**config.mk**
```make
export PLATFORM = ihp-sg13g2
export DESIGN_NAME = lut_config_sequencer
export DESIGN_NICKNAME = d
export VERILOG_FILES = /design/src/rtl/lut_config_sequencer.sv
export SDC_FILE = /design/constraint.sdc
export NUM_CORES = 1
export LEC_CHECK = 0
export BUFFER_PORTS_ARGS = -buffer_cell sg13g2_buf_2
export CAP_MARGIN = 25
export CELL_PAD_IN_SITES_DETAIL_PLACEMENT = 0
export CELL_PAD_IN_SITES_GLOBAL_PLACEMENT = 1
export CORE_MARGIN = 30
export CORE_UTILIZATION = 43
export DETAILED_ROUTE_END_ITERATION = 7
export PLACE_DENSITY = 0.82
export SKIP_LAST_GASP = 1
export SYNTH_ARGS = -nofsm -noshare
export SYNTH_HDL_FRONTEND = slang
export SYNTH_SLANG_ARGS = --single-unit
```
**constraint.sdc**
```tcl
create_clock -name cclk -period 1.45 [get_ports cclk]
set_clock_uncertainty 0.15 [all_clocks]
set_input_delay 0.0725 -clock cclk [delete_from_list [all_inputs] [get_ports cclk]]
set_output_delay 0.0725 -clock cclk [all_outputs]
set_load 0.03 [all_outputs]
```
**src/rtl/lut_config_sequencer.sv**
```systemverilog
// Byte-serial LUT configuration sequencer: assembles one frame, then pulses cen to one target.
// Optional feature macro: LUT_CFG_CHECKSUM_EN (trailing XOR checksum word per frame).
module lut_config_sequencer #(
  parameter int INPUTS      = 4,
  parameter int MEM_SIZE    = 2**INPUTS,
  parameter int CFG_W       = 2*MEM_SIZE,
  parameter int WORD_W      = 8,
  parameter int NUM_TARGETS = 4
) (
  input  logic                   cclk,
  input  logic                   rst,
  input  logic [WORD_W-1:0]      in_data,
  input  logic                   in_valid,
  output logic                   in_ready,
  output logic [CFG_W-1:0]       config_out,
  output logic [NUM_TARGETS-1:0] cen_out,
  output logic                   busy,
  output logic                   done,
  output logic                   err
);
  localparam int NWORDS = CFG_W / WORD_W;
  localparam int IDX_W  = (NUM_TARGETS > 1) ? $clog2(NUM_TARGETS) : 1;
  localparam int CNT_W  = (NWORDS > 1) ? $clog2(NWORDS) : 1;

  typedef enum logic [2:0] {
    S_IDLE,
    S_LOAD,
    S_COMMIT,
    S_DROP
`ifdef LUT_CFG_CHECKSUM_EN
    , S_CHECK
`endif
  } state_t;

  state_t                   r_state;
  state_t                   w_next;
  logic                     w_ready;
  logic                     w_xfer;
  logic                     w_last;
  logic [IDX_W-1:0]         w_hdr_idx;
  logic                     w_hdr_bad;
  logic [IDX_W-1:0]         r_idx;
  logic                     r_bad;
  logic [CNT_W-1:0]         r_cnt;
  logic [CFG_W-1:0]         r_config;
  logic [NUM_TARGETS-1:0]   r_cen;
  logic                     r_busy;
  logic                     r_done;
  logic                     r_err;
`ifdef LUT_CFG_CHECKSUM_EN
  logic [WORD_W-1:0]        r_csum;
`endif

  // With one target there are no index bits; every header addresses target 0.
  assign w_hdr_idx = (NUM_TARGETS == 1) ? '0 : in_data[IDX_W-1:0];
  assign w_hdr_bad = 32'(w_hdr_idx) >= 32'(NUM_TARGETS);
  assign w_xfer    = in_valid & w_ready;
  assign w_last    = (r_cnt == CNT_W'(NWORDS - 1));

  // in_ready depends on state only, so no in_valid -> in_ready path exists.
  always_comb begin
    // NOTE: every always_comb output gets a default first; a missed branch would otherwise infer a latch.
    w_ready = 1'b0;
    case (r_state)
      S_IDLE, S_LOAD: w_ready = 1'b1;
`ifdef LUT_CFG_CHECKSUM_EN
      S_CHECK:        w_ready = 1'b1;
`endif
      default:        w_ready = 1'b0;
    endcase
  end

  always_comb begin
    w_next = r_state;
    case (r_state)
      S_IDLE: if (w_xfer) w_next = S_LOAD;
      S_LOAD: begin
        if (w_xfer && w_last) begin
`ifdef LUT_CFG_CHECKSUM_EN
          w_next = S_CHECK;
`else
          w_next = r_bad ? S_DROP : S_COMMIT;
`endif
        end
      end
`ifdef LUT_CFG_CHECKSUM_EN
      S_CHECK: if (w_xfer) w_next = (!r_bad && (in_data == r_csum)) ? S_COMMIT : S_DROP;
`endif
      S_COMMIT, S_DROP: w_next = S_IDLE;
      default:          w_next = S_IDLE;
    endcase
  end

  // NOTE: sequential state uses non-blocking assignments so every register samples pre-edge values.
  always_ff @(posedge cclk or posedge rst) begin
    if (rst) r_state <= S_IDLE;
    else     r_state <= w_next;
  end

  always_ff @(posedge cclk or posedge rst) begin
    if (rst) begin
      r_idx    <= '0;
      r_bad    <= 1'b0;
      r_cnt    <= '0;
      r_config <= '0;
      r_cen    <= '0;
      r_busy   <= 1'b0;
      r_done   <= 1'b0;
      r_err    <= 1'b0;
`ifdef LUT_CFG_CHECKSUM_EN
      r_csum   <= '0;
`endif
    end else begin
      r_busy <= (w_next != S_IDLE);
      r_done <= (r_state == S_COMMIT);
      r_err  <= (r_state == S_DROP);
      r_cen  <= (w_next == S_COMMIT) ? (NUM_TARGETS'(1) << r_idx) : '0;
      if (r_state == S_IDLE && w_xfer) begin
        r_idx <= w_hdr_idx;
        r_bad <= w_hdr_bad;
        r_cnt <= '0;
`ifdef LUT_CFG_CHECKSUM_EN
        r_csum <= in_data;
`endif
      end
      if (r_state == S_LOAD && w_xfer) begin
        r_config <= (r_config << WORD_W) | CFG_W'(in_data);
        r_cnt    <= r_cnt + CNT_W'(1);
`ifdef LUT_CFG_CHECKSUM_EN
        r_csum   <= r_csum ^ in_data;
`endif
      end
    end
  end

  assign in_ready   = w_ready;
  assign config_out = r_config;
  assign cen_out    = r_cen;
  assign busy       = r_busy;
  assign done       = r_done;
  assign err        = r_err;

endmodule
```
==> results of run 1 <==
[routing by layer]
metal / vias up / routed length [um]
Metal4: 0 / 0
Metal5: - / 0
Metal2: 454 / 3180
Metal3: 0 / 2250
Metal1: 567 / -
[sequential cells by signal, indices dropped and copies added (netlist names)]
name        cells
config_out     32
done            1
err             1
r_idx           2
busy            1
cen_out         4
r_cnt           2
r_state         2
[worst paths after layout]
path | endpoint | slack (ns)
worst max-delay path | config_out[7] | 0.18
worst min-delay path | r_cnt[1] | 0.06
worst max register to register | config_out[7] | 0.31
worst min register to register | cen_out[1] | 0.15
max in group asynchronous | config_out[3] | 0.69
min in group cclk | cen_out[1] | 0.15
[cells by family (layout without fill, tap and decap cells)]
| family | count (synthesis) | in the layout |
|---|---|---|
| AOI/OAI and AO/OA | 3 | 3 |
| muxes | 34 | 34 |
| DFF | 45 | 45 |
| and+or+nand+nor | 18 | 18 |
| buffers and inverters | 9 | 88 |
[area by class of cell]
| type | instances | area (um^2) |
|---|---|---|
| clock buffer | 9 | 131 |
| clock inverter | 3 | 16.3 |
| fill | 378 | 3170 |
| inverter | 5 | 27.2 |
| multi-input combinational | 55 | 813 |
| sequential | 45 | 2200 |
| timing repair buffer | 71 | 708 |
[placed cells by master, fill, tap and decap left out, drive strengths merged]
cell,instances
nor3,4
buf,71
o21ai,3
nor2b,2
nand2,2
nor2,4
nand2b,1
dfrbpq,45
nand3,1
inv,8
dlygate4sd3,9
mux2,34
nand4,2
and2,2
[power breakdown]
| part | switching, mW | internal [mW] |
|---|---|---|
| logic | 0.755 | 0.619 |
| registers | 0.225 | 2.39 |
| clock network | 0.247 | 0.234 |
[critical path, stage by stage]
cell	delay, ns
dlygate4sd3_1	0.35
buf_2	0.09
nor2b_2	0.14
nand2_2	0.10
buf_8	0.10
buf_1	0.18
mux2_1	0.18
[through the flow]
| step | cell area, um^2 | instances | hold slack, ns |
|---|---|---|---|
| global placement | 3610 | 167 | 0.117 |
| detailed placement | 3610 | 167 | 0.117 |
| floorplan | 3130 | 109 | 0.0393 |
| global route | 3900 | 188 | 0.0680 |
| finish | 3900 | 188 | 0.0608 |
| CTS | 3900 | 188 | 0.0653 |
[timing repair]
action / 4_1_cts / 5_1_grt
setup buffers: 0 / 0
setup endpoints to repair: 0 / 0
hold buffers: 9 / 0
hold endpoints to repair: 12 / 0
==> results.yml, run 1 <==
setup_path:
  ff2ff_path_depth: 5
  cp_max_fo: 8
  critPathLaunch: "in_valid"
  r2r_start: "r_state[1]"
  worstSetupPathType: "in2reg"
  worstPathRequired_ns: 1.40
  arrival_ns: 1.22
  start_kind: "input pin"
  crit_path_end_kind: "register"
yosys:
  synthXorXnorAreaFrac: 0
  syn-num-nets: 120
  synth_cells: 109
  synthTopCellsByCount: "dfrbpq_1, mux2_1, inv_1"
  synth_comb_area_leader: "multiplexers"
  ys_seq_area_frac: 0.704
  synth_compound_area_frac: 0.00870
  synth_seq_cells: 45
  synth.largest_area_cell: "dfrbpq_1"
  muxShareOfSynthArea: 0.199
  yosys_warnings: 1
  netlist-cell-type-count: 17
  netlist.area_leader.share: 0.704
  synth_area_leaders: "dfrbpq_1, mux2_1, buf_8, mux2_2, nor3_1"
  synthSimpleGateAreaFrac: 0.0522
  synth_flop_cell: "dfrbpq_1"
  synth_most_common_cell: "dfrbpq_1"
  synthesis.area_um2: 3130
  avgSynthCellArea_um2: 28.7
global_route:
  grt_pass1_wl_um: 8310
  grt_max_degree: 9
  use_metal3: 0.0539
  top_usage_layer: "Metal2"
  grt_antenna_before_repair: 0
  grtUsageTotal: 0.0362
  grt_pass1_vias: 1153
  use_metal4: 0
  grt_overflow: 0
  grtUsagemetal2: 0.0958
floorplanning:
  coreArea_um2: 7070
  start_util: 0.443
  die_y_um: 145
  die_area_um2: 21100
  num_rows: 22
  tap_cells: 0
  die_w_um: 145
  io_pins: 51
cells_and_area:
  drive_above_1_share: 0.356
  synthToLayoutAreaGrowth_pct: 24.6
  antennaDiodeCount: 0
  nets: 198
  final_util: 0.552
pwr:
  powerDensity_nw_per_um2: 1150
  power.leakage_nw: 224
  ir_drop_v: 0.00843
  power_mw: 4.47
sta:
  fin_ws_ns: 0.184
  slew_viol_final: 0
  finalCritPeriodShare: 0.873
  drv_fanout: 0
  worst_pin_slew_ns: 0.291
  slew_headroom: 0.884
  fmax_mhz: 790
  setup_violations: 0
  fin_crit_ns: 1.27
  hold_viol_final: 0
  grt_setup_unrepaired: "no"
  finalSetupTns_ns: 0
cts:
  cts_resized: 0
  clkSinkCount: 45
  clk_pin_slew_ns: 0.04
  ctsLongestPathBuffers: 2
  h-tree-depth: 3
  cts-root-buf: "buf_4"
  cts_tree: "built"
  insertion_delay_ns: 0.22
  cts_inserted_buffers: 9
status:
  outcome: "finished, final reports clean"
hold_path:
  hold_class: "in2async"
place:
  place_congestion: 0.528
  io_buffer_count: 50
  pre_cts_slack_ns: 0.333
  hpwl_um: 4400
route:
  totalWireLength_um: 5430
  vias: 1021
  avgRoutedWirePerCell_um: 28.9
  dr.first_iter.drc_count: 52
  ant_nets: 0
  drt_pre_antenna_iters: 3
  drc: 0
  via_per_inst: 5.43
flow_run:
  drv_cap: 0
Power figures use the tool's default switching activity.
==> run 2, diff against run 1 <==
Clock period 1.45 ns to 1.2 ns, I/O delays scaled along.
==> results.yml, run 2 (same netlist as run 1, synthesis figures left out) <==
place:
  hpwl_um: 4480
  dp_cells: 170
  place_congestion: 0.530
  post_dp_cell_area_um2: 3620
  io_buffer_count: 50
route:
  drt_pre_antenna_iters: 4
  ant_nets: 0
  drc: 0
  via_per_inst: 5.49
  vias: 1077
  dr.first_iter.drc_count: 42
  avgRoutedWirePerCell_um: 28.8
  totalWireLength_um: 5650
setup_path:
  cp_max_fo: 5
  ff2ff_path_depth: 3
  worstSetupPathType: "in2reg"
  crit_path_end_kind: "register"
  start_kind: "input pin"
  worstPathRequired_ns: 1.14
  arrival_ns: 1.07
cts:
  cts_inserted_buffers: 9
  h-tree-depth: 3
  insertion_delay_ns: 0.23
  clkSinkCount: 45
  clk_pin_slew_ns: 0.04
  cts-root-buf: "buf_4"
  cts_tree: "built"
  ctsLongestPathBuffers: 2
sta:
  setup_violations: 0
  slew_viol_final: 0
  fmax_mhz: 881
  slew_headroom: 0.883
  fin_crit_ns: 1.14
  drv_fanout: 0
  finalSetupTns_ns: 0
  hold_viol_final: 0
  worst_pin_slew_ns: 0.292
  grt_setup_unrepaired: "no"
  finalCritPeriodShare: 0.946
floorplanning:
  die_y_um: 145
  tap_cells: 0
  die_w_um: 145
  num_rows: 22
  die_area_um2: 21100
  io_pins: 51
  start_util: 0.443
  coreArea_um2: 7070
global_route:
  grtUsageTotal: 0.0375
  grt_antenna_before_repair: 0
  grt_overflow: 0
  grt_pass1_vias: 1169
  grt_pass1_wl_um: 8340
  grt_max_degree: 9
cells_and_area:
  fillCellCount: 372
  final_common_cell: "buf_2"
  drive_above_1_share: 0.362
  final_cell_mix: "buf_2, dfrbpq_1, mux2_1, buf_1, dlygate4sd3_1"
  synthToLayoutAreaGrowth_pct: 26.5
  final_design_area_no_fill_um2: 3960
  largest_reg_flops: 32
  fin_cells: 196
  antennaDiodeCount: 0
  nets: 206
hold_path:
  hold_class: "reg2reg"
  holdPathStages: 1
flow_run:
  drv_cap: 0
pwr:
  power_mw: 5.43
  powerDensity_nw_per_um2: 1370
  ir_drop_v: 0.00784
  power.leakage_nw: 222
status:
  outcome: "finished, final reports clean"
## run 2: worst max-delay path, stage by stage
cell and delay, ns:
dlygate4sd3_1 0.34, buf_2 0.09, nor2b_2 0.14, nand4_1 0.30
nor3_1 0.14
## run 2: power breakdown
group          total [mW]  internal, mW  switching [mW]
registers            3.18          2.89           0.286
logic                1.66         0.752           0.903
clock network       0.598         0.283           0.315
total                5.43          3.93            1.50
## run 2: what timing repair did
item	in CTS	in global routing
endpoints found under the hold margin	15	0
gates resized for setup	0	1
hold buffers	10	0
setup endpoints to repair	0	4
setup buffers	0	4
## run 2: layout make-up
| class | count | area [um^2] | share of cell area |
|---|---|---|---|
| timing repair buffer | 79 | 766 | 0.193 |
| clock buffer | 9 | 131 | 0.0330 |
| sequential | 45 | 2200 | 0.557 |
| clock inverter | 3 | 16.3 | 0.00412 |
| multi-input combinational | 55 | 813 | 0.205 |
| inverter | 5 | 29.0 | 0.00733 |
## run 2: worst paths after layout
kind	from	to	slack (ns)
setup / recovery	in_valid	cen_out[1]	0.06
hold / removal	r_idx[1]	cen_out[0]	0.15
setup reg to reg	r_state[1]	cen_out[1]	0.16
hold reg to reg	r_idx[1]	cen_out[0]	0.15
max in group asynchronous	rst	config_out[0]	0.19
min in group asynchronous	rst	r_state[1]	0.26
## run 2: metal layers
| layer | vias up | track usage | wire length, um |
|---|---|---|---|
| Metal2 | 472 | 0.104 | 3390 |
| Metal4 | 0 | 0 | 52 |
| Metal3 | 14 | 0.0519 | 2210 |
| Metal1 | 591 | - | - |
| Metal5 | - | 0 | 0 |
## run 2: per-stage QoR
step                hold slack [ns]   util  setup WS [ns]
finish                        0.152  0.560         0.0645
global placement              0.103  0.512          0.181
detailed placement            0.107  0.512          0.130
floorplan                    0.0268      -          0.274
CTS                           0.154  0.556         0.0309
global route                  0.175  0.560        0.00855
